This run uses the ASAP7 PDK with modified .lib files. The gates' delay, capacitance and power values were changed, so the results differ from those of the original ASAP7. The other PDK files (.lef, .gds, wire RC) are unchanged.

`config.mk`:
```
export PLATFORM = asap7
export DESIGN_NAME = process_tick_scheduler_flat
export DESIGN_NICKNAME = d
export VERILOG_FILES = /design/src/rtl/process_tick_scheduler_pkg.sv /design/src/rtl/process_tick_scheduler_if.sv /design/src/rtl/process_tick_scheduler_tick_gen.sv /design/src/rtl/process_tick_scheduler.sv /design/src/flat_wrapper.sv
export SDC_FILE = /design/constraint.sdc
export NUM_CORES = 1
export LEC_CHECK = 0
export ABC_AREA = 1
export BUFFER_PORTS_ARGS = -buffer_cell BUFx2_ASAP7_75t_R
export CAP_MARGIN = 30
export CORE_MARGIN = 2
export CORE_UTILIZATION = 60
export CORNER = TC
export CTS_CLUSTER_DIAMETER = 40
export CTS_CLUSTER_SIZE = 16
export DETAILED_ROUTE_END_ITERATION = 8
export PLACE_DENSITY = 0.85
export SYNTH_ARGS = -nofsm -noshare
export SYNTH_HDL_FRONTEND = slang
export SYNTH_SLANG_ARGS = --single-unit
export TC_NLDM_LIB_FILES = /design/modified/asap7sc7p5t_AO_RVT_TT_nldm_211120.lib /design/modified/asap7sc7p5t_INVBUF_RVT_TT_nldm_220122.lib /design/modified/asap7sc7p5t_OA_RVT_TT_nldm_211120.lib /design/modified/asap7sc7p5t_SIMPLE_RVT_TT_nldm_211120.lib /design/modified/asap7sc7p5t_SEQ_RVT_TT_nldm_220123.lib
```
`constraint.sdc`:
```
# times in ps, capacitances in fF
create_clock -name I_CLK -period 1225 [get_ports I_CLK]
set_input_delay 245 -clock I_CLK [delete_from_list [all_inputs] [get_ports I_CLK]]
set_output_delay 245 -clock I_CLK [all_outputs]
set_load 3 [all_outputs]
```
`src/rtl/process_tick_scheduler_pkg.sv`:
```
// Shared definitions for the process tick scheduler: default sizes and FSM state encoding.
// CNT_W covers a 320x240 frame, matching the frame buffer controller.
package process_tick_scheduler_pkg;

  localparam int N_REQ_DEF = 4;
  localparam int DIV_W_DEF = 8;
  localparam int CNT_W_DEF = 17;

  typedef enum logic [1:0] {
    ST_IDLE = 2'd0,
    ST_RUN  = 2'd1,
    ST_DONE = 2'd2
  } state_e;

endpackage

```
`src/rtl/process_tick_scheduler_if.sv`:
```
// Request/grant/tick bundle between top-level control (master) and the scheduler (slave).
interface process_tick_scheduler_if
  import process_tick_scheduler_pkg::*;
#(
  parameter int N_REQ = N_REQ_DEF,
  parameter int DIV_W = DIV_W_DEF,
  parameter int CNT_W = CNT_W_DEF
);

  logic [DIV_W-1:0]       cfg_div;
  logic [N_REQ-1:0]       req;
  logic [N_REQ*CNT_W-1:0] req_len;
  logic [N_REQ-1:0]       grant;
  logic                   tick;
  logic [CNT_W-1:0]       O_ADDR;
  logic [N_REQ-1:0]       done;
  logic                   busy;

  modport master (
    output cfg_div, req, req_len,
    input  grant, tick, O_ADDR, done, busy
  );

  modport slave (
    input  cfg_div, req, req_len,
    output grant, tick, O_ADDR, done, busy
  );

endinterface

```
`src/rtl/process_tick_scheduler_tick_gen.sv`:
```
// Clearable divider: registered tick output that is high in the cycle the count equals div.
// clr/en describe the coming cycle, so tick lines up with the first RUN cycle without delay.
module process_tick_gen
  import process_tick_scheduler_pkg::*;
#(
  parameter int DIV_W = DIV_W_DEF
) (
  input  logic             I_CLK,
  input  logic             rst,
  input  logic             clr,
  input  logic             en,
  input  logic [DIV_W-1:0] div,
  output logic             tick
);

  logic [DIV_W-1:0] cnt_q, cnt_d;
  logic             tick_q, tick_d;

  always_comb begin
    cnt_d = cnt_q;
    if (clr) begin
      cnt_d = '0;
    end else if (en) begin
      cnt_d = (cnt_q == div) ? '0 : cnt_q + DIV_W'(1);
    end
    tick_d = en && (cnt_d == div);
  end

  always_ff @(posedge I_CLK or negedge rst) begin
    if (!rst) begin
      cnt_q  <= '0;
      tick_q <= 1'b0;
    end else begin
      cnt_q  <= cnt_d;
      tick_q <= tick_d;
    end
  end

  assign tick = tick_q;

endmodule

```
`src/rtl/process_tick_scheduler.sv`:
```
// Round-robin owner of the divided processing enable; issues per-pixel tick strobes for one job.
// All outputs are flops driven from next-state values, so nothing is combinational from req.
module process_tick_scheduler
  import process_tick_scheduler_pkg::*;
#(
  parameter int N_REQ = N_REQ_DEF,
  parameter int DIV_W = DIV_W_DEF,
  parameter int CNT_W = CNT_W_DEF
) (
  input  logic                     I_CLK,
  input  logic                     rst,
  process_tick_scheduler_if.slave  bus
);

  localparam int IDX_W = (N_REQ > 1) ? $clog2(N_REQ) : 1;

  state_e           state_q, state_d;
  logic [IDX_W-1:0] win_q, win_d;
  logic [IDX_W-1:0] ptr_q, ptr_d;
  logic [CNT_W-1:0] len_q, len_d;
  logic [DIV_W-1:0] div_q, div_d;
  logic [CNT_W-1:0] addr_q, addr_d;
  logic [N_REQ-1:0] grant_q, grant_d;
  logic [N_REQ-1:0] done_q, done_d;
  logic             busy_q, busy_d;
  logic             tick_w;

  function automatic logic [IDX_W-1:0] rr_pick(input logic [N_REQ-1:0] r,
                                               input logic [IDX_W-1:0] p);
    logic [IDX_W-1:0] pick;
    logic             found;
    int               idx;
    pick  = p;
    found = 1'b0;
    for (int i = 0; i < N_REQ; i++) begin
      idx = (int'(p) + i) % N_REQ;
      if (!found && r[idx]) begin
        pick  = IDX_W'(idx);
        found = 1'b1;
      end
    end
    return pick;
  endfunction

  function automatic logic [IDX_W-1:0] next_ptr(input logic [IDX_W-1:0] w);
    return IDX_W'((int'(w) + 1) % N_REQ);
  endfunction

  always_comb begin
    state_d = state_q;
    win_d   = win_q;
    ptr_d   = ptr_q;
    len_d   = len_q;
    div_d   = div_q;
    addr_d  = addr_q;
    case (state_q)
      ST_IDLE: begin
        addr_d = '0;
        if (|bus.req) begin
          win_d   = rr_pick(bus.req, ptr_q);
          len_d   = bus.req_len[int'(win_d)*CNT_W +: CNT_W];
          div_d   = bus.cfg_div;
          state_d = (len_d == '0) ? ST_DONE : ST_RUN;
        end
      end
      ST_RUN: begin
        // Losing the request abandons the job quietly; the pointer still moves past it.
        if (!bus.req[win_q]) begin
          state_d = ST_IDLE;
          ptr_d   = next_ptr(win_q);
          addr_d  = '0;
        end else if (tick_w) begin
          if (addr_q == len_q - CNT_W'(1)) begin
            state_d = ST_DONE;
            addr_d  = '0;
          end else begin
            addr_d = addr_q + CNT_W'(1);
          end
        end
      end
      ST_DONE: begin
        state_d = ST_IDLE;
        ptr_d   = next_ptr(win_q);
      end
      default: begin
        state_d = ST_IDLE;
      end
    endcase

    grant_d = (state_d == ST_IDLE) ? '0 : (N_REQ'(1) << win_d);
    done_d  = (state_d == ST_DONE) ? (N_REQ'(1) << win_d) : '0;
    busy_d  = (state_d != ST_IDLE);
  end

  always_ff @(posedge I_CLK or negedge rst) begin
    if (!rst) begin
      state_q <= ST_IDLE;
      win_q   <= '0;
      ptr_q   <= '0;
      len_q   <= '0;
      div_q   <= '0;
      addr_q  <= '0;
      grant_q <= '0;
      done_q  <= '0;
      busy_q  <= 1'b0;
    end else begin
      state_q <= state_d;
      win_q   <= win_d;
      ptr_q   <= ptr_d;
      len_q   <= len_d;
      div_q   <= div_d;
      addr_q  <= addr_d;
      grant_q <= grant_d;
      done_q  <= done_d;
      busy_q  <= busy_d;
    end
  end

  // The divider restarts on every RUN entry and uses the ratio being latched this edge.
  process_tick_gen #(
    .DIV_W (DIV_W)
  ) u_tick_gen (
    .I_CLK (I_CLK),
    .rst   (rst),
    .clr   (state_q != ST_RUN),
    .en    (state_d == ST_RUN),
    .div   (div_d),
    .tick  (tick_w)
  );

  assign bus.grant  = grant_q;
  assign bus.tick   = tick_w;
  assign bus.O_ADDR = addr_q;
  assign bus.done   = done_q;
  assign bus.busy   = busy_q;

endmodule

```
`src/flat_wrapper.sv`:
```
// flat-port wrapper written by rule: the top's interface ports become plain ports
module process_tick_scheduler_flat import process_tick_scheduler_pkg::*;
#(
  parameter int N_REQ = N_REQ_DEF,
  parameter int DIV_W = DIV_W_DEF,
  parameter int CNT_W = CNT_W_DEF
)
  (I_CLK, rst, bus_cfg_div, bus_req, bus_req_len, bus_grant, bus_tick, bus_O_ADDR, bus_done, bus_busy);
  process_tick_scheduler_if #(.N_REQ(N_REQ), .DIV_W(DIV_W), .CNT_W(CNT_W)) bus_i ();
  input  logic I_CLK;
  input  logic rst;
  input wire logic [$bits(bus_i.cfg_div)-1:0] bus_cfg_div;
  input wire logic [$bits(bus_i.req)-1:0] bus_req;
  input wire logic [$bits(bus_i.req_len)-1:0] bus_req_len;
  output wire logic [$bits(bus_i.grant)-1:0] bus_grant;
  output wire logic [$bits(bus_i.tick)-1:0] bus_tick;
  output wire logic [$bits(bus_i.O_ADDR)-1:0] bus_O_ADDR;
  output wire logic [$bits(bus_i.done)-1:0] bus_done;
  output wire logic [$bits(bus_i.busy)-1:0] bus_busy;
  assign bus_i.cfg_div = bus_cfg_div;
  assign bus_i.req = bus_req;
  assign bus_i.req_len = bus_req_len;
  assign bus_grant = bus_i.grant;
  assign bus_tick = bus_i.tick;
  assign bus_O_ADDR = bus_i.O_ADDR;
  assign bus_done = bus_i.done;
  assign bus_busy = bus_i.busy;
  process_tick_scheduler #(.N_REQ(N_REQ), .DIV_W(DIV_W), .CNT_W(CNT_W)) u_core (.I_CLK(I_CLK), .rst(rst), .bus(bus_i));
endmodule
```
`asap7_excerpts/config.mk`:
```
# From asap7/config.mk (excerpt)
# The design's config.mk overrides what is set with ?=.
export DONT_USE_CELLS          = *x1p*_ASAP7* *xp*_ASAP7*
export DONT_USE_CELLS          += SDF* ICG*
export IO_PLACER_H             ?= M4
export IO_PLACER_V             ?= M5
export PLACE_DENSITY ?= 0.60
export MIN_ROUTING_LAYER       ?= M2
export MIN_CLK_ROUTING_LAYER   ?= M4
export MAX_ROUTING_LAYER       ?= M7
```
`asap7_excerpts/tech.lef`:
```
# From asap7/lef/asap7_tech_1x_201209.lef (excerpt)
LAYER M2
  TYPE ROUTING ;
  DIRECTION HORIZONTAL ;
  WIDTH 0.018 ;
  PITCH 0.045 0.036 ;
END M2
LAYER M3
  TYPE ROUTING ;
  DIRECTION VERTICAL ;
  PITCH 0.036 ;
  WIDTH 0.018 ;
END M3
LAYER M4
  TYPE ROUTING ;
  DIRECTION HORIZONTAL ;
  PITCH 0.048 ;
  WIDTH 0.024 ;
END M4
LAYER M5
  TYPE ROUTING ;
  DIRECTION VERTICAL ;
  PITCH 0.048 ;
  WIDTH 0.024 ;
END M5
LAYER M6
  TYPE ROUTING ;
  DIRECTION HORIZONTAL ;
  PITCH 0.064 ;
  WIDTH 0.032 ;
END M6
LAYER M7
  TYPE ROUTING ;
  DIRECTION VERTICAL ;
  PITCH 0.064 ;
  WIDTH 0.032 ;
  TYPE ROUTING ;
  DIRECTION VERTICAL ;
END M7
# From asap7/lef/asap7sc7p5t_28_R_1x_220121a.lef (excerpt)
SITE asap7sc7p5t
  CLASS CORE ;
  SIZE 0.054 BY 0.270 ;
END asap7sc7p5t
```
`asap7_excerpts/setRC.tcl`:
```
# From asap7/setRC.tcl (excerpt)
# Resistance in kohm and capacitance in fF, per um of wire. Final timing uses extracted values instead.
set_layer_rc -layer M2 -resistance 4.62311E-02 -capacitance 1.84542E-01
set_layer_rc -layer M3 -resistance 3.63251E-02 -capacitance 1.53955E-01
set_layer_rc -layer M4 -resistance 2.03083E-02 -capacitance 1.89434E-01
set_layer_rc -layer M5 -resistance 1.93005E-02 -capacitance 1.71593E-01
set_layer_rc -layer M6 -resistance 1.18619E-02 -capacitance 1.76146E-01
set_layer_rc -layer M7 -resistance 1.25311E-02 -capacitance 1.47030E-01
set_wire_rc -signal -resistance 3.23151E-02 -capacitance 1.73323E-01
set_wire_rc -clock -resistance 5.13971E-02 -capacitance 1.44549E-01
```
`asap7_excerpts/modified/cells.lib`:
```
/* modified .lib: these are not the original PDK's values */
/* Excerpt of the modified library that the flow read. Cells: for some kinds of gate, the type with
   the most instances after synthesis of run 1. It also covers part of the worst setup path after
   layout of run 1. Some of that path's arcs have their delay table, with only the index points near
   the path's slews and loads. Where several tables fit an arc's edges, the slowest sets its delay;
   tables that set no delay on this path are left out. Further tables are examples, with their first
   few index points only. Units and nominal conditions, the same in each file, are given once. Other
   cells, attributes and tables are omitted. */
/* /design/modified/asap7sc7p5t_AO_RVT_TT_nldm_211120.lib (modified) */
library (asap7sc7p5t_AO_RVT_TT_nldm_211120) {
  delay_model : table_lookup;
  capacitive_load_unit (1,ff);
  leakage_power_unit : "1pW";
  time_unit : "1ps";
  voltage_unit : "1V";
  nom_voltage : 0.7;
  lu_table_template (delay_template_7x7_x1) {
    variable_1 : input_net_transition;
    variable_2 : total_output_net_capacitance;
  }
  power_lut_template (power_template_7x7_x1) {
    variable_1 : input_transition_time;
    variable_2 : total_output_net_capacitance;
  }
  cell (AOI21x1_ASAP7_75t_R) {
    area : 0.11664;
    leakage_power () {
      value : 95.2193;
    }
    pin (Y) {
      direction : output;
      function : "(!A1 * !B) + (!A2 * !B)";
      timing () {
        related_pin : "A2";
        timing_sense : negative_unate;
        timing_type : combinational;
        cell_rise (delay_template_7x7_x1) {
          index_1 ("10, 20, 40");
          index_2 ("0.72, 1.44, 2.88, 5.76");
          values ( \
            "10.1135, 12.6052, 17.4841, 27.2128", \
            "12.2812, 14.9376, 19.851, 29.5754", \
            "15.3785, 18.5798, 24.2198, 34.2091" \
          );
        }
      }
      internal_power () {
        related_pin : "B";
        when : "(!A1 * !A2)";
        rise_power (power_template_7x7_x1) {
          index_1 ("5, 10");
          index_2 ("0.36, 0.72");
          values ( \
            "0.248584, 0.252452", \
            "0.242954, 0.247765" \
          );
        }
      }
    }
    pin (A1) {
      direction : input;
      capacitance : 1.31277;
      rise_capacitance : 1.29662;
      fall_capacitance : 1.31277;
    }
    pin (A2) {
      direction : input;
      capacitance : 1.13668;
      rise_capacitance : 1.13668;
      fall_capacitance : 1.13571;
    }
    pin (B) {
      direction : input;
      capacitance : 1.33856;
      rise_capacitance : 1.33856;
      fall_capacitance : 1.33623;
    }
  }
}
/* /design/modified/asap7sc7p5t_INVBUF_RVT_TT_nldm_220122.lib (modified) */
library (asap7sc7p5t_INVBUF_RVT_TT_nldm_211120) {
  lu_table_template (delay_template_7x7_x1) {
    variable_1 : input_net_transition;
    variable_2 : total_output_net_capacitance;
  }
  cell (BUFx2_ASAP7_75t_R) {
    area : 0.0729;
    leakage_power () {
      value : 132.333;
    }
    pin (Y) {
      direction : output;
      function : "A";
      timing () {
        related_pin : "A";
        timing_sense : positive_unate;
        timing_type : combinational;
        cell_rise (delay_template_7x7_x1) {
          index_1 ("5, 10, 20");
          index_2 ("1.44, 2.88, 5.76");
          values ( \
            "24.3375, 29.1025, 37.6889", \
            "26.8922, 31.5571, 40.3009", \
            "31.5349, 36.2313, 44.7798" \
          );
        }
      }
    }
    pin (A) {
      direction : input;
      capacitance : 0.55565;
      rise_capacitance : 0.55565;
      fall_capacitance : 0.555599;
    }
  }
  cell (INVx1_ASAP7_75t_R) {
    area : 0.04374;
    leakage_power () {
      value : 50.6472;
    }
    pin (Y) {
      direction : output;
      function : "!A";
    }
    pin (A) {
      direction : input;
      capacitance : 0.576533;
      rise_capacitance : 0.576533;
      fall_capacitance : 0.576272;
    }
  }
  cell (INVx2_ASAP7_75t_R) {
    area : 0.05832;
    pin (Y) {
      direction : output;
      function : "!A";
      timing () {
        related_pin : "A";
        timing_sense : negative_unate;
        timing_type : combinational;
        cell_fall (delay_template_7x7_x1) {
          index_1 ("160, 320");
          index_2 ("5.76, 11.52");
          values ( \
            "50.7875, 73.461", \
            "67.3757, 98.9181" \
          );
        }
      }
    }
    pin (A) {
      direction : input;
      capacitance : 1.10931;
      rise_capacitance : 1.10931;
      fall_capacitance : 1.1082;
    }
  }
}
/* /design/modified/asap7sc7p5t_OA_RVT_TT_nldm_211120.lib (modified) */
library (asap7sc7p5t_OA_RVT_TT_nldm_211120) {
  lu_table_template (delay_template_7x7_x1) {
    variable_1 : input_net_transition;
    variable_2 : total_output_net_capacitance;
  }
  cell (OAI21x1_ASAP7_75t_R) {
    area : 0.11664;
    leakage_power () {
      value : 179.309;
    }
    pin (Y) {
      direction : output;
      function : "(!A1 * !A2) + (!B)";
      timing () {
        related_pin : "A1";
        timing_sense : negative_unate;
        timing_type : combinational;
        cell_rise (delay_template_7x7_x1) {
          index_1 ("5, 10, 20");
          index_2 ("0.72, 1.44");
          values ( \
            "16.7372, 21.3539", \
            "19.1947, 23.8577", \
            "24.2922, 29.1973" \
          );
        }
      }
    }
    pin (A1) {
      direction : input;
      capacitance : 1.47949;
      rise_capacitance : 1.47949;
      fall_capacitance : 1.45908;
    }
    pin (A2) {
      direction : input;
      capacitance : 1.26682;
      rise_capacitance : 1.26682;
      fall_capacitance : 1.26672;
    }
    pin (B) {
      direction : input;
      capacitance : 1.66342;
      rise_capacitance : 1.66057;
      fall_capacitance : 1.66342;
    }
  }
}
/* /design/modified/asap7sc7p5t_SIMPLE_RVT_TT_nldm_211120.lib (modified) */
library (asap7sc7p5t_SIMPLE_RVT_TT_nldm_211120) {
  lu_table_template (delay_template_7x7_x1) {
    variable_1 : input_net_transition;
    variable_2 : total_output_net_capacitance;
  }
  power_lut_template (power_template_7x7_x1) {
    variable_1 : input_transition_time;
    variable_2 : total_output_net_capacitance;
  }
  cell (AND2x2_ASAP7_75t_R) {
    area : 0.08748;
    pin (Y) {
      direction : output;
      function : "(A * B)";
      timing () {
        related_pin : "B";
        timing_sense : positive_unate;
        timing_type : combinational;
        cell_fall (delay_template_7x7_x1) {
          index_1 ("80, 160");
          index_2 ("1.44, 2.88");
          values ( \
            "65.8871, 71.5098", \
            "86.9626, 93.2489" \
          );
        }
      }
    }
    pin (A) {
      direction : input;
      capacitance : 0.613824;
      rise_capacitance : 0.613824;
      fall_capacitance : 0.597031;
    }
    pin (B) {
      direction : input;
      capacitance : 0.668429;
      rise_capacitance : 0.668052;
      fall_capacitance : 0.668429;
    }
  }
  cell (AND3x1_ASAP7_75t_R) {
    area : 0.08748;
    leakage_power () {
      value : 93.7068;
    }
    pin (Y) {
      direction : output;
      function : "(A * B * C)";
    }
    pin (A) {
      direction : input;
      capacitance : 0.748989;
      rise_capacitance : 0.74816;
      fall_capacitance : 0.748989;
    }
    pin (B) {
      direction : input;
      capacitance : 0.702329;
      rise_capacitance : 0.702329;
      fall_capacitance : 0.687198;
    }
    pin (C) {
      direction : input;
      capacitance : 0.701408;
      rise_capacitance : 0.701408;
      fall_capacitance : 0.684882;
    }
  }
  cell (NAND2x1_ASAP7_75t_R) {
    area : 0.08748;
    leakage_power () {
      value : 109.483;
    }
    pin (Y) {
      direction : output;
      function : "(!A) + (!B)";
      timing () {
        related_pin : "A";
        timing_sense : negative_unate;
        timing_type : combinational;
        cell_rise (delay_template_7x7_x1) {
          index_1 ("5, 10, 20, 40");
          index_2 ("1.44, 2.88");
          values ( \
            "14.6754, 21.0351", \
            "16.6694, 23.0078", \
            "20.63, 27.0469", \
            "27.8523, 35.3597" \
          );
        }
      }
      internal_power () {
        related_pin : "B";
        rise_power (power_template_7x7_x1) {
          index_1 ("5, 10");
          index_2 ("0.72, 1.44");
          values ( \
            "0.193895, 0.201608", \
            "0.186267, 0.19231" \
          );
        }
      }
    }
    pin (A) {
      direction : input;
      capacitance : 1.00008;
      rise_capacitance : 1.00008;
      fall_capacitance : 0.963511;
    }
    pin (B) {
      direction : input;
      capacitance : 1.00023;
      rise_capacitance : 0.998731;
      fall_capacitance : 1.00023;
    }
  }
  cell (NOR2x1_ASAP7_75t_R) {
    area : 0.08748;
    leakage_power () {
      value : 134.583;
    }
    pin (Y) {
      direction : output;
      function : "(!A * !B)";
      timing () {
        related_pin : "B";
        timing_sense : negative_unate;
        timing_type : combinational;
        cell_rise (delay_template_7x7_x1) {
          index_1 ("10, 20, 40");
          index_2 ("0.72, 1.44");
          values ( \
            "13.4046, 17.5666", \
            "16.9435, 21.8388", \
            "21.6323, 28.1712" \
          );
        }
      }
    }
    pin (A) {
      direction : input;
      capacitance : 0.931265;
      rise_capacitance : 0.896281;
      fall_capacitance : 0.931265;
    }
    pin (B) {
      direction : input;
      capacitance : 0.945977;
      rise_capacitance : 0.945977;
      fall_capacitance : 0.94368;
    }
  }
  cell (OR3x1_ASAP7_75t_R) {
    area : 0.08748;
    leakage_power () {
      value : 156.083;
    }
    pin (Y) {
      direction : output;
      function : "(A) + (B) + (C)";
      timing () {
        related_pin : "C";
        timing_sense : positive_unate;
        timing_type : combinational;
        cell_fall (delay_template_7x7_x1) {
          index_1 ("20, 40");
          index_2 ("0.72, 1.44");
          values ( \
            "27.423, 30.5838", \
            "30.6684, 33.8603" \
          );
        }
      }
    }
    pin (A) {
      direction : input;
      capacitance : 0.63883;
      rise_capacitance : 0.63883;
      fall_capacitance : 0.636565;
    }
    pin (B) {
      direction : input;
      capacitance : 0.597307;
      rise_capacitance : 0.585082;
      fall_capacitance : 0.597307;
    }
    pin (C) {
      direction : input;
      capacitance : 0.597616;
      rise_capacitance : 0.584251;
      fall_capacitance : 0.597616;
    }
  }
  cell (TIEHIx1_ASAP7_75t_R) {
    area : 0.04374;
    leakage_power () {
      value : 0.815455;
    }
    pin (H) {
      direction : output;
      function : "1";
    }
  }
  cell (XOR2x2_ASAP7_75t_R) {
    area : 0.16038;
    leakage_power () {
      value : 239.295;
    }
    pin (Y) {
      direction : output;
      function : "(A * !B) + (!A * B)";
      timing () {
        related_pin : "A";
        timing_sense : negative_unate;
        timing_type : combinational;
        when : "B";
        cell_fall (delay_template_7x7_x1) {
          index_1 ("20, 40, 80");
          index_2 ("23.04, 46.08, 92.16");
          values ( \
            "67.0888, 104.566, 179.404", \
            "70.9818, 108.44, 183.289", \
            "76.2791, 113.782, 188.595" \
          );
        }
      }
    }
    pin (A) {
      direction : input;
      capacitance : 0.865587;
      rise_capacitance : 0.788798;
      fall_capacitance : 0.865587;
    }
    pin (B) {
      direction : input;
      capacitance : 0.913709;
      rise_capacitance : 0.913709;
      fall_capacitance : 0.906477;
    }
  }
}
/* /design/modified/asap7sc7p5t_SEQ_RVT_TT_nldm_220123.lib (modified) */
library (asap7sc7p5t_SEQ_RVT_TT_nldm_220123) {
  lu_table_template (delay_template_7x7) {
    variable_1 : input_net_transition;
    variable_2 : total_output_net_capacitance;
  }
  power_lut_template (passive_power_template_7x1) {
    variable_1 : input_transition_time;
  }
  cell (DFFASRHQNx1_ASAP7_75t_R) {
    area : 0.37908;
    leakage_power () {
      value : 337.609;
    }
    pin (QN) {
      direction : output;
      function : "IQN";
      timing () {
        related_pin : "CLK";
        timing_sense : non_unate;
        timing_type : rising_edge;
        cell_rise (delay_template_7x7) {
          index_1 ("20, 40");
          index_2 ("5.76, 11.52, 23.04, 46.08");
          values ( \
            "130.505, 168.169, 239.232, 380.802", \
            "139.151, 176.778, 248.084, 389.185" \
          );
        }
      }
    }
    pin (CLK) {
      direction : input;
      capacitance : 0.421238;
      rise_capacitance : 0.421238;
      fall_capacitance : 0.419597;
      internal_power () {
        when : "(!D * !RESETN * !SETN * !QN)";
        rise_power (passive_power_template_7x1) {
          index_1 ("5, 10, 20");
          values ( \
            "0.242983, 0.240338, 0.235897" \
          );
        }
      }
    }
    pin (D) {
      direction : input;
      capacitance : 0.511128;
      rise_capacitance : 0.511128;
      fall_capacitance : 0.508467;
    }
    pin (RESETN) {
      direction : input;
      capacitance : 0.673209;
      rise_capacitance : 0.673209;
      fall_capacitance : 0.670965;
    }
    pin (SETN) {
      direction : input;
      capacitance : 0.9823;
      rise_capacitance : 0.980288;
      fall_capacitance : 0.9823;
    }
    ff (IQN,IQNN) {
      clear : "!SETN";
      clocked_on : "CLK";
      next_state : "!D";
      preset : "!RESETN";
    }
  }
}
```
The following results are with the modified .lib, not the original.
# Cells and area after synthesis of run 1, for the excerpt's cell types
[synth_cell_usage]
columns = ["cell", "count", "area_um2"]
rows = [
  ["NAND2x1", 117, 10.235],
  ["INVx1", 110, 4.811],
  ["AOI21x1", 69, 8.048],
  ["DFFASRHQNx1", 66, 25.019],
  ["NOR2x1", 56, 4.899],
  ["XOR2x2", 31, 4.972],
  ["AND3x1", 27, 2.362],
  ["OR3x1", 26, 2.274],
  ["AND2x2", 13, 1.137],
  ["BUFx2", 13, 0.948],
  ["OAI21x1", 9, 1.050],
  ["INVx2", 4, 0.233],
  ["TIEHIx1", 1, 0.044],
  ["other types (24)", 174, 21.316],
  ["all cells", 716, 87.349],
]

# Worst setup path after layout of run 1, arc by arc
# Loads are pin plus wire capacitance. Wire resistance can move a delay away from a plain table lookup.
[layout_launch]
path_kind = "register -> register"
launch_clk_at_ps = 92.4
[layout_path_arcs]
columns = ["cell", "pins", "edge_in_out", "wire_delay_in_ps", "input_slew_ps", "fanout", "load_fF", "cell_delay_ps", "out_arrival_ps"]
rows = [
  ["DFFASRHQNx1", "CLK to QN", "rise to rise", 0.0, 29.5, 12, 13.99, 186.3, 278.7],
  ["INVx2", "A to Y", "rise to fall", 1.7, 213.8, 8, 9.02, 70.4, 350.8],
  ["NAND2x1", "B to Y", "fall to rise", 0.9, 92.0, 2, 2.54, 44.4, 396.2],
  ["NAND3x1", "A to Y", "rise to fall", 0.2, 50.3, 3, 3.18, 27.9, 424.3],
  ["AO21x1", "A2 to Y", "fall to fall", 0.3, 54.5, 1, 1.25, 28.8, 453.4],
  ["AOI21x1", "A2 to Y", "fall to rise", 0.1, 12.6, 4, 3.73, 20.8, 474.3],
  ["XOR2x2", "A to Y", "rise to fall", 0.3, 34.8, 36, 36.50, 87.0, 561.6],
  ["AND2x2", "B to Y", "fall to fall", 6.1, 143.9, 1, 0.71, 79.6, 647.3],
  ["OR3x1", "C to Y", "fall to fall", 0.1, 20.9, 1, 1.15, 29.4, 676.8],
  ["NAND2x1", "A to Y", "fall to rise", 0.1, 14.3, 2, 2.63, 23.5, 700.3],
  ["NAND2x1", "A to Y", "rise to fall", 0.4, 33.5, 2, 2.09, 19.2, 719.9],
  ["NOR2x1", "B to Y", "fall to rise", 0.1, 24.3, 1, 1.36, 22.5, 742.6],
  ["AO31x2", "A3 to Y", "rise to rise", 0.1, 27.3, 11, 13.28, 42.1, 784.8],
  ["NAND2x2", "B to Y", "rise to fall", 3.1, 61.2, 7, 7.28, 32.5, 820.5],
  ["NAND2x1", "B to Y", "fall to rise", 0.9, 49.7, 1, 1.45, 27.0, 848.4],
  ["AOI21x1", "A1 to Y", "rise to fall", 0.1, 29.0, 2, 1.82, 15.8, 864.3],
  ["AOI21x1", "A2 to Y", "fall to rise", 0.1, 38.3, 1, 1.18, 17.1, 881.5],
  ["NAND2x1", "A to Y", "rise to fall", 0.1, 19.0, 1, 0.72, 11.5, 893.1],
  ["OR3x1", "A to Y", "fall to fall", 0.0, 12.8, 1, 1.98, 29.3, 922.4],
  ["NOR2x2", "B to Y", "fall to rise", 0.2, 18.4, 1, 0.59, 13.7, 936.3],
]
[layout_capture]
arrival_ps = 936.4
required_ps = 1291.6
path_slack_ps = 355.3

The following results are with the modified .lib, not the original.
==> results of run 1 <==
==> through the flow <==
| stage | util (%) | instances | setup slack [ps] | area (um2) |
|---|---|---|---|---|
| after floorplan | - | 781 | 461 | 90.2 |
| after global placement | 68.0 | 948 | 323 | 96.9 |
| after detailed placement | 68.0 | 948 | 307 | 96.9 |
| after CTS | 69.7 | 964 | 362 | 99.2 |
| after global routing | 69.7 | 964 | 322 | 99.2 |
| final | 69.7 | 964 | 355 | 99.2 |
==> placed cells by master, fill, tap and decap left out, types with 11 or more instances in the layout <==
cell                       n
NAND3x1_ASAP7_75t_R       14
OR4x1_ASAP7_75t_R         11
NOR2x1_ASAP7_75t_R        56
XNOR2x2_ASAP7_75t_R       11
NAND2x1_ASAP7_75t_R      117
DFFASRHQNx1_ASAP7_75t_R   66
OR2x2_ASAP7_75t_R         11
INVx1_ASAP7_75t_R        110
BUFx2_ASAP7_75t_R        109
AND2x2_ASAP7_75t_R        13
AO21x1_ASAP7_75t_R        59
AOI22x1_ASAP7_75t_R       16
TIEHIx1_ASAP7_75t_R       66
XOR2x2_ASAP7_75t_R        31
AOI21x1_ASAP7_75t_R       69
AND3x1_ASAP7_75t_R        27
OR3x1_ASAP7_75t_R         26
==> state kept, by name, indices dropped and copies added (netlist names) <==
signal,count
u_core.u_tick_gen.cnt_q,8
u_core.bus.O_ADDR,17
u_core.ptr_q,2
u_core.bus.busy,1
u_core.len_q,17
u_core.bus.done,4
u_core.div_q,8
u_core.win_q,2
u_core.bus.grant,4
u_core.state_q,2
u_core.u_tick_gen.tick,1
==> Yosys cell counts, types with 2 or more instances <==
cell type / n / area, um2
AO32x1_ASAP7_75t_R: 2 / 0.233
NAND2x1_ASAP7_75t_R: 117 / 10.2
INVx2_ASAP7_75t_R: 4 / 0.233
OA21x2_ASAP7_75t_R: 7 / 0.714
AND2x2_ASAP7_75t_R: 13 / 1.14
NAND3x1_ASAP7_75t_R: 14 / 2.25
AOI21x1_ASAP7_75t_R: 69 / 8.05
NOR2x2_ASAP7_75t_R: 2 / 0.292
AND3x1_ASAP7_75t_R: 27 / 2.36
NOR2x1_ASAP7_75t_R: 56 / 4.90
AO21x1_ASAP7_75t_R: 59 / 5.16
BUFx6f_ASAP7_75t_R: 7 / 1.02
XNOR2x2_ASAP7_75t_R: 11 / 1.76
BUFx4f_ASAP7_75t_R: 2 / 0.233
INVx1_ASAP7_75t_R: 110 / 4.81
DFFASRHQNx1_ASAP7_75t_R: 66 / 25.0
OR4x1_ASAP7_75t_R: 11 / 1.12
BUFx2_ASAP7_75t_R: 13 / 0.948
NAND3x2_ASAP7_75t_R: 2 / 0.583
OR3x1_ASAP7_75t_R: 26 / 2.27
BUFx12f_ASAP7_75t_R: 5 / 1.31
AOI22x1_ASAP7_75t_R: 16 / 2.33
OA211x2_ASAP7_75t_R: 3 / 0.350
BUFx3_ASAP7_75t_R: 3 / 0.262
AND4x1_ASAP7_75t_R: 3 / 0.306
XOR2x2_ASAP7_75t_R: 31 / 4.97
AOI211x1_ASAP7_75t_R: 2 / 0.350
OR2x2_ASAP7_75t_R: 11 / 0.962
NAND2x2_ASAP7_75t_R: 8 / 1.17
OAI21x1_ASAP7_75t_R: 9 / 1.05
==> how the worst max path moves through the flow <==
stage,startpoint,end,slack (ps),depth (start not counted)
floorplan,bus_req[1],u_core.u_tick_gen.tick$_DFF_PN0_,461,16
global placement,bus_req[2],u_core.u_tick_gen.tick$_DFF_PN0_,323,16
detailed placement,bus_req[2],u_core.u_tick_gen.tick$_DFF_PN0_,307,16
CTS,u_core.ptr_q[0]$_DFFE_PN0P_,u_core.u_tick_gen.tick$_DFF_PN0_,362,21
global route,u_core.ptr_q[0]$_DFFE_PN0P_,u_core.u_tick_gen.tick$_DFF_PN0_,322,20
finish,u_core.ptr_q[0]$_DFFE_PN0P_,u_core.u_tick_gen.tick$_DFF_PN0_,355,19
==> layout make-up <==
type | instances | share of cell area, %
Sequential cell | 66 | 25.2
Tie cell | 66 | 2.91
Multi-Input combinational cell | 504 | 53.8
Timing Repair Buffer | 110 | 8.11
Clock buffer | 15 | 2.23
Tap cell | 88 | 2.59
Inverter | 114 | 5.09
Clock inverter | 1 | 0.0735
==> kinds of logic (layout without fill, tap and decap cells) <==
kind of cell / Yosys count / count (layout) / share of synthesized area [%]
XOR/XNOR: 43 / 43 / 7.91
flip-flops: 66 / 66 / 28.6
buffers and inverters: 145 / 240 / 10.2
AND/OR/NAND/NOR: 292 / 292 / 31.9
AO/OA/AOI/OAI: 169 / 169 / 21.3
other: 1 / 66 / 0.0501
==> per-layer routing <==
metal	GRT usage [%]	routed length (um)	part of all wire (%)	vias to the layer above
M1	-	-	-	2542
M2	18.3	630	34	3492
M3	18.3	945	50	410
M4	2.72	179	9.5	103
M5	3.37	124	6.6	0
M6	0	0	0	0
M7	0	0	0	-
==> out/results.txt, run 1 <==
The flow ran to the end, and the final reports show no timing, DRC or antenna violations. The flip-flop cell with the highest count after synthesis was DFFASRHQNx1_ASAP7_75t_R. After layout, the worst path uses 71.0% of the clock period. The final-report max-slew violation count was 0; the delay contributed by the slowest stage of the critical path was 186 ps. The clock passes through at most 2 buffers. The arrival time of data at the critical path endpoint is 936 ps.

The number of gates resized after CTS was 0. The number of setup buffers added after CTS is 0. The run gives 0 as the total congestion overflow. After clock tree synthesis, the clock-pin slew on the worst setup and hold paths is 31 ps.

A synthesized cell averages 0.122 um2. For the required time of the critical path, the log shows 1292 ps. Clock tree synthesis selected as its root buffer the cell BUFx4_ASAP7_75t_R. The clock tree synthesis step divided the H-tree into 3 levels.

The number of fill cells was 764; the largest net degree at the start of global routing was 67. Compared with the post-synthesis result, the final layout area differs by 13.6%. The die width was 16.1 um. The path class of the tightest hold or removal check is flip-flop to flip-flop. Once the floorplan was initialized, standard cells occupied 61.3% of the core. The die is 16.1 um tall. The area of the multi-input gates is 53.3 um2, and the wire length reported by the detailed router is 1880 um. The number of buffer cells added on primary ports came out at 108.

For the number of top-level pins, the log shows 109. TritonCTS built the clock tree. The start of the worst register-to-register path is u_core.ptr_q[0]$_DFFE_PN0P_.

For the synthesized cell area, the log shows 87.3 um2. Setup repair after global routing left no endpoint under its margin. In this run, the number of DRC markers left after iteration 0 of detailed routing was 150.

In this run the most critical hold path is launched from u_core.bus.O_ADDR[0]$_DFFE_PN0P_. 0 antenna diodes ended up in the layout. The cell with the largest stage delay on the worst path is DFFASRHQNx1_ASAP7_75t_R. The most prevalent standard cell on the critical path was NAND2x1_ASAP7_75t_R. The worst setup path is of the flip-flop to flip-flop kind. The endpoint identified for the worst register-to-register timing path is u_core.u_tick_gen.tick$_DFF_PN0_.

The number of nets still failing antenna checks after routing is 0. The detailed router placed 6547 vias in this run. Headroom to the max-slew limit came out at 14.0%. The floorplan die area came out at 258 um2.

The tools report the type of origin of the critical path as a flip-flop. Counting flops and latches in the post-synthesis netlist gives 66. The worst setup path is captured at a flip-flop.

The number of standard cells after synthesis came out at 716. For the peak clock frequency supported by timing, the log shows 1150 MHz. For this run, asynchronously set or reset flops after synthesis account for 100%. The signal on the critical path passes through INVx2 > NAND2x1 > NAND3x1 > AO21x1 > AOI21x1 > XOR2x2 > AND2x2 > OR3x1 > NAND2x1 > NAND2x1 > NOR2x1 > AO31x2 > NAND2x2 > NAND2x1 > AOI21x1 > AOI21x1 > NAND2x1 > OR3x1 > NOR2x2. At the later pin of the worst-skew pair, clock insertion delay measures 93 ps. The logs give 100 ps for the post-route worst hold slack and 0 for the setup-violating endpoint count in the final report.

For this run, the post-layout net count is 953. Number of buffers and inverters on the critical path: 1. The congestion estimate from routability-driven global placement came to 0.578.

Of all nets on the critical path, the largest fanout is 36. The tools report the via count of the first global-routing pass as 6367. Cell row count: 44. The detail-routed via count per cell is 6.79, and the total of hold buffers inserted after clock tree synthesis is 0. The run gives 0 ps as the sum of negative setup slack. For the pin with the worst max-slew slack, the measured transition is 275 ps. The post-route netlist has 25.1% of its cells at a drive strength greater than 1.

The tree built by TritonCTS fans out to 66 sinks. The worst register-to-register path has a depth of 19. The clock buffer count from CTS is 9. The wire-length estimate of the detail-placed layout is 1540 um.

In the final layout, flip-flops and latches occupy 25.0 um2. Worst hold path depth: 1. Max-cap violations in this run came to 0.

Of the synthesized area, sequential elements account for 28.6%. The logs give 0 for the final-report hold violation count and 2 for the number of optimization iterations in the first detailed-route pass. The gate family responsible for the most delay along the worst path was simple AND/OR/NAND/NOR gates. After detailed routing, the number of remaining DRC violations is 0.

The logs give 6.07 ps for the worst clock skew and 142 um2 for the area inside the core boundary. The distinct cell type count after synthesis was 37; the total track usage was 8.78%. Setup slack on the worst reg-to-reg path comes out at 355 ps. The end point of the most critical hold path is u_core.bus.O_ADDR[0]$_DFFE_PN0P_. The wire length per cell after detailed routing was 1.95 um; the first-pass GRT wire length was 3040 um.

The shortest clock period the worst path allows after layout is 870 ps, and the Yosys warning count is 1.
Power of run 1 is not shown: default switching activity piles up to over one toggle a cycle in this logic, so the estimate is an artifact.
==> run 2, diff against run 1 <==
Settings changed: CORE_UTILIZATION 60 to 58, PLACE_DENSITY 0.85 to 0.83.
Clock period 1225 ps to 820 ps, I/O delays scaled along.
The following results are with the modified .lib, not the original.
==> run 2 against run 1 <==
- via count increased by 0.53%
- clock skew increased by 1.0 ps
- largest cell class unchanged
- global-route usage decreased by 0.24 points
- sequential cell count unchanged
- maximum frequency increased by 12%
- utilization decreased by 1.1 points
- hold slack got worse by 25 ps
==> out/results.txt, run 2 (synthesis results as in run 1) <==
The flow ran to the end, and the final reports show no timing, DRC or antenna violations. The routed design has 1870 um of wire. The commonest non-fill, non-tap cell in the layout was NAND2x1_ASAP7_75t_R. The logs give 888 ps for the required time of the critical path and 175 for the DRC marker count from the first detailed-route iteration.

The logs give 0 for the number of nets still failing antenna checks after routing and 3 for the level count of the clock H-tree. Buffers added to address setup during post-CTS repair amount to 0. Dividing the detail-routed wire length by the instance count gives 1.92 um.

The vias after detailed routing was 6582; the area inside the core boundary was 145 um2. Shortest clock period the worst path allows after layout: 780 ps. The setup-violating endpoint count in the final report was 0. First-pass GRT wire length: 3000 um.

0 antenna diodes ended up in the layout. The tools report the final-report max-slew violation count as 0. The actual transition at the worst max-transition pin came out at 183 ps. The clock arrives with 7.08 ps of skew.

The logs give 972 um for the wire length on M3 and 41 for the largest net degree at the start of global routing. The die width was 16.3 um; the final-report hold violation count was 0. The total congestion overflow came out at 0. The critical path class was flip-flop to flip-flop. The sum of M4 wire segment lengths after detailed routing was 184 um. The total of cells resized after clock tree synthesis is 0, and the floorplan die area is 265 um2. Clock-pin slew was measured on the worst setup and hold paths at 31 ps.

At the end of routability-driven placement, the weighted congestion stood at 0.606. The number of buffer cells added on primary ports works out to 108. The cell row count came out at 44. The number of optimization iterations in the first detailed-route pass was 4; the height of the die was 16.3 um. Clock tree synthesis selected as its root buffer the cell BUFx4_ASAP7_75t_R. Setup repair after global routing left no endpoint under its margin. The total track usage was 8.54%.

The detail-routed via count per cell works out to 6.78. The effective utilization at floorplan is 60.2%. The maximum buffer depth of the clock tree is 2.

The worst setup path is captured at a flip-flop. Counting the buffers created by CTS gives 9. Based on the critical path, the design can be clocked at up to 1280 MHz. The growth of design area from synthesis to finish came out at 13.7%.

The worst setup path is launched from a flip-flop. The wire length on M2 was 601 um. The arrival time of data at the critical path endpoint was 847 ps; the number of remaining DRC errors was 0.

For this design, the CTS-stage hold fixing added 0 buffers. TritonCTS built the clock tree. The via count of the first global-routing pass is 6255. 109 I/O pins were placed. The clock latency on the worst-skew pair is 94 ps, and the sum of negative setup slack is 0 ps. The path class of the tightest hold or removal check is input port to async pin. The final HPWL from detailed placement came out at 1570 um. Measured against its own limit, the worst slew margin works out to 42.8%. CTS saw 66 sinks. Along the worst path, the maximum fanout reaches 27. The share of the clock period used by the worst path works out to 95.1%.

For the number of max-cap violations, the log shows 0. In the layout the commonest cells are NAND2x1_ASAP7_75t_R (117), INVx1_ASAP7_75t_R (110), BUFx2_ASAP7_75t_R (108). Cells with a size suffix above 1 make up 25.7% of the layout. The final net count was 960.
-- run 2: changes by cell type in the layout (fill, tap and decap cells not counted), sizes merged --
cell  delta
INV      +4
BUF      +3
-- run 2: per-stage QoR --
step	hold slack, ps	cells	cell area [um2]	util (%)	setup WS (ps)
global route	74.5	971	99.3	68.5	10.8
global placement	100	955	97.6	67.3	34.6
finish	74.5	971	99.3	68.5	40.5
detailed placement	101	955	97.6	67.3	19.2
floorplan	96.0	781	90.2	-	137
CTS	75.6	971	99.3	68.5	42.5
-- run 2: worst paths after layout --
kind	from	to	slack, ps	cells after the start
worst max-delay path	u_core.ptr_q[0]$_DFFE_PN0P_	u_core.u_tick_gen.tick$_DFF_PN0_	40	21
worst min-delay path	rst	u_core.bus.O_ADDR[13]$_DFFE_PN0P_	75	1
worst max register to register	u_core.ptr_q[0]$_DFFE_PN0P_	u_core.u_tick_gen.tick$_DFF_PN0_	40	21
worst min register to register	u_core.bus.O_ADDR[0]$_DFFE_PN0P_	u_core.bus.O_ADDR[0]$_DFFE_PN0P_	100	1
max in group asynchronous	rst	u_core.bus.grant[0]$_DFF_PN0_	578	2
min in group I_CLK	bus_cfg_div[5]	u_core.div_q[5]$_DFF_PN0_	92	2
-- run 2: per-layer routing --
layer	up-vias	share of wire (%)	global-route usage (%)
M1	2556	-	-
M2	3559	32	17.1
M3	381	52	18.5
M4	86	9.9	2.97
M5	0	5.8	2.62
M6	0	0	0
M7	-	0	0
-- run 2: critical path, stage by stage (launching register included) --
cell	delay, ps
DFFASRHQNx1_ASAP7_75t_R	127
BUFx3_ASAP7_75t_R	67
OR2x2_ASAP7_75t_R	33
AOI21x1_ASAP7_75t_R	16
INVx2_ASAP7_75t_R	15
NAND2x1_ASAP7_75t_R	19
AOI21x1_ASAP7_75t_R	19
XOR2x2_ASAP7_75t_R	90
BUFx3_ASAP7_75t_R	71
NAND2x1_ASAP7_75t_R	17
NAND2x1_ASAP7_75t_R	25
NAND2x1_ASAP7_75t_R	20
NAND2x1_ASAP7_75t_R	17
NOR2x1_ASAP7_75t_R	22
AO31x2_ASAP7_75t_R	37
NAND2x2_ASAP7_75t_R	37
OR2x2_ASAP7_75t_R	29
AOI21x1_ASAP7_75t_R	11
AOI21x1_ASAP7_75t_R	18
NAND2x1_ASAP7_75t_R	12
OR3x1_ASAP7_75t_R	30
NOR2x2_ASAP7_75t_R	14
-- run 2: final cells by class --
class | count | area, um2
clock inverters | 5 | 0.423
well taps | 88 | 2.57
tie cells | 66 | 2.89
repair buffers | 117 | 8.72
flip-flops and latches | 66 | 25.0
inverters | 114 | 5.04
clock buffers | 11 | 1.33
multi-input cells | 504 | 53.3
fillers | 796 | 45.7
Power of run 2 is left out for the same reason.
==> run 3, diff against run 2 <==
Settings changed: BUFFER_PORTS_ARGS -buffer_cell BUFx2_ASAP7_75t_R to default, CORE_UTILIZATION 58 to 60, DONT_BUFFER_PORTS from default to 1, MAX_ROUTING_LAYER from default to M5, PLACE_DENSITY 0.83 to 0.78, SYNTH_HIERARCHICAL from default to 1, SYNTH_MINIMUM_KEEP_SIZE from default to 0.
The following results are with the modified .lib, not the original.
==> run 3 against run 2 <==
- synthesized cell count decreased by 9.6%
- clock skew decreased by 0.90 ps
- non-clock buffer count decreased by 95
- utilization decreased by 1.3 points
- clock-buffer cell count increased by 2
- sequential cell count unchanged
- worst setup slack got worse by 13 ps
- design area decreased by 10%
- final cell count decreased by 17%
- die area decreased by 6.3%
- highest routed layer unchanged
==> out/results.txt, run 3 <==
Critical path class: flip-flop to flip-flop. The sequential cells in the finished layout cover a total of 25.0 um2. The area share of the leading cell type in the synthesized netlist was 30.2%; the peak clock frequency supported by timing was 1260 MHz.

The initial utilization of the core area, before any placement, comes to 62.6%. The logs give 109 for the number of top-level pins and 92 ps for the clock latency on the worst-skew pair. The final core utilization came out at 67.2%. Global routing used 10.6% of the available tracks. At the end of routability-driven placement, the weighted congestion stood at 0.631.

Among all flip-flop cells after synthesis, the most frequent one is DFFASRHQNx1_ASAP7_75t_R. TritonCTS built the clock tree. The count of cells along the worst register-to-register path is 26, and the final HPWL from detailed placement is 1370 um.

Die width: 15.7 um. The proportion of synthesized flip-flops having asynchronous set or reset is 100%. The first global-routing pass estimated 2590 um of wire. The type of origin of the critical path is a flip-flop. Number of buffer cells added on primary ports: 0.

The share of the clock period used by the worst path came out at 96.6%. The run finished with clean final reports. The DRC marker count from the first detailed-route iteration was 162. In this run the critical register-to-register path is launched from u_core/ptr_q[0]$_DFFE_PN0P_. In the post-synthesis netlist, the cell with the most instances is NAND2x1_ASAP7_75t_R.

The detailed router placed 5605 vias in this run. The detail-routed via count per cell works out to 6.93. In this run the most used layer during global routing was M2.

In this run the deepest clock path goes through 2 buffers. After global routing the overflow that remains totals 0. The commonest cells after synthesis are NAND2x1_ASAP7_75t_R (103), INVx1_ASAP7_75t_R (77), DFFASRHQNx1_ASAP7_75t_R (66). Share of cells above drive strength 1: 21.5%. Setup repair after global routing left no endpoint under its margin. In the layout the commonest cells are NAND2x1_ASAP7_75t_R (103), INVx1_ASAP7_75t_R (77), DFFASRHQNx1_ASAP7_75t_R (66), TIEHIx1_ASAP7_75t_R (66), AOI21x1_ASAP7_75t_R (62). The commonest non-fill, non-tap cell in the layout was NAND2x1_ASAP7_75t_R. The largest total area in the synthesized netlist belongs to DFFASRHQNx1_ASAP7_75t_R. Number of fill cells: 743.

The final-report hold violation count was 0. In the global route stage, M3 resource usage came out at 14.6%. The cell sitting at the root of the clock tree is a BUFx4_ASAP7_75t_R.

After detailed routing, the average wire length per cell comes to 2.06 um. In this run the number of H-tree levels came out at 3. The setup-violating endpoint count in the final report is 0. Entering global routing, the biggest net connects 67 pins. The kind of path behind the tightest hold check was input port to async pin. The area inside the core boundary was 132 um2. The count of nets left with antenna violations once routing finished came out at 0.

Top fanout value on the critical path: 12. The repair_antennas step left the layout with diodes totalling 0. The gate family responsible for the most delay along the worst path is simple AND/OR/NAND/NOR gates. The floorplan step defined a die boundary enclosing 248 um2. After clock tree synthesis, the clock-pin slew on the worst setup and hold paths is 30 ps.

The most numerous cell type found on the critical path is NAND2x1_ASAP7_75t_R. Required time of the critical path: 888 ps. In this run, CTS created clock tree buffers numbering 9. The area growth from synthesis to layout is 7.34%. The multi-input combinational cells in the finished layout cover a total of 51.1 um2. The launching element of the worst setup path was u_core/ptr_q[0]$_DFFE_PN0P_. Yosys printed 34 warnings.

The height of the die was 15.7 um. On the worst path, the slowest cell contributes a delay of 100 ps. The number of optimization iterations in the first detailed-route pass was 4. The sum of negative setup slack was 0 ps; the number of standard cells after synthesis was 647.

For the pin with the worst max-slew slack, the measured transition is 150 ps. Sequential cells were found to cover 30.2% of the synthesized design area. Across the run, the number of max-cap violations was 0. Averaged over all synthesized cells, the footprint is 0.128 um2. The number of different library cells used by synthesis comes to 34. The clock drives 66 sinks. After synthesis the netlist holds a flip-flop and latch count of 66. The tools report the final-report max-slew violation count as 0. Ranked by total cell area, the synthesized netlist is headed by DFFASRHQNx1_ASAP7_75t_R (30%), NAND2x1_ASAP7_75t_R (11%), AOI21x1_ASAP7_75t_R (8.7%), XOR2x2_ASAP7_75t_R (8.1%), AO21x1_ASAP7_75t_R (5.5%).

In this run the tightest slew margin relative to its limit is 53.2%. The logs give 803 for the final net count and 860 ps for the arrival time of data at the critical path endpoint. Timing analysis after detailed placement gives a worst setup slack of 3.59 ps. The logs give 27.9 ps for the final setup slack of the worst path and 1670 um for the wire length reported by the detailed router. The number of buffers and inverters on the critical path is 7. For the worst clock skew, the log shows 6.18 ps. The floorplan has 42 rows. The synthesized cell area is 82.8 um2. The worst flop-to-flop path endpoint is u_core/u_tick_gen/tick$_DFF_PN0_.

Setup slack on the worst reg-to-reg path comes out at 28 ps. The shortest clock period the worst path allows after layout is 792 ps, and the via count of the first global-routing pass is 5152. The global-route track usage on M2 is 17.7%. STA classifies the critical path endpoint as a flip-flop.

On the critical path, the stage with the largest delay is an instance of DFFASRHQNx1_ASAP7_75t_R. Global routing used 5.84% of the available M4 tracks. In the routed design, unresolved DRC markers number 0.
run 3: cells by family after synthesis:
kind of cell	count (synthesis)	share of synthesized area, %
AOI/OAI and AO/OA	141	19.0
other	2	0.106
buffers and inverters	109	8.52
and+or+nand+nor	279	32.4
DFF	66	30.2
xor gates and xnor gates	50	9.73
run 3: repair_timing:
item | CTS | global route
endpoints found under the setup margin | 0 | 2
hold buffers | 0 | 0
setup buffers | 0 | 4
resized for setup | 0 | 2
run 3: worst max path at each step:
stage | slack, ps | cells past startpoint | to
3_5_place_dp | 4 | 25 | u_core/u_tick_gen/tick$_DFF_PN0_
4_1_cts | 7 | 25 | u_core/u_tick_gen/tick$_DFF_PN0_
2_1_floorplan | 66 | 24 | u_core/u_tick_gen/tick$_DFF_PN0_
5_1_grt | 3 | 26 | u_core/u_tick_gen/tick$_DFF_PN0_
3_3_place_gp | 7 | 24 | u_core/u_tick_gen/tick$_DFF_PN0_
6_report | 28 | 26 | u_core/u_tick_gen/tick$_DFF_PN0_
run 3: metrics by stage:
stage               instances  instance area [um2]  hold WS, ps
floorplan                 711                 85.6         97.3
global placement          787                 86.5          101
detailed placement        788                 86.6          102
CTS                       803                 88.1         22.7
global route              809                 88.9         16.5
finish                    809                 88.9         26.9
run 3: layout make-up:
type	instances	area share, %
clock buffers	13	1.51
clock inverters	2	0.164
inverters	84	4.25
multi-input cells	472	57.5
flip-flops and latches	66	28.1
well taps	84	2.76
tie cells	66	3.25
repair buffers	22	2.43
run 3: routing by layer:
layer	part of all wire, %	wire, um
M7	0	0
M6	0	0
M5	3.2	53
M4	15	256
M3	44	739
M2	37	620
Power of run 3 is left out for the same reason.
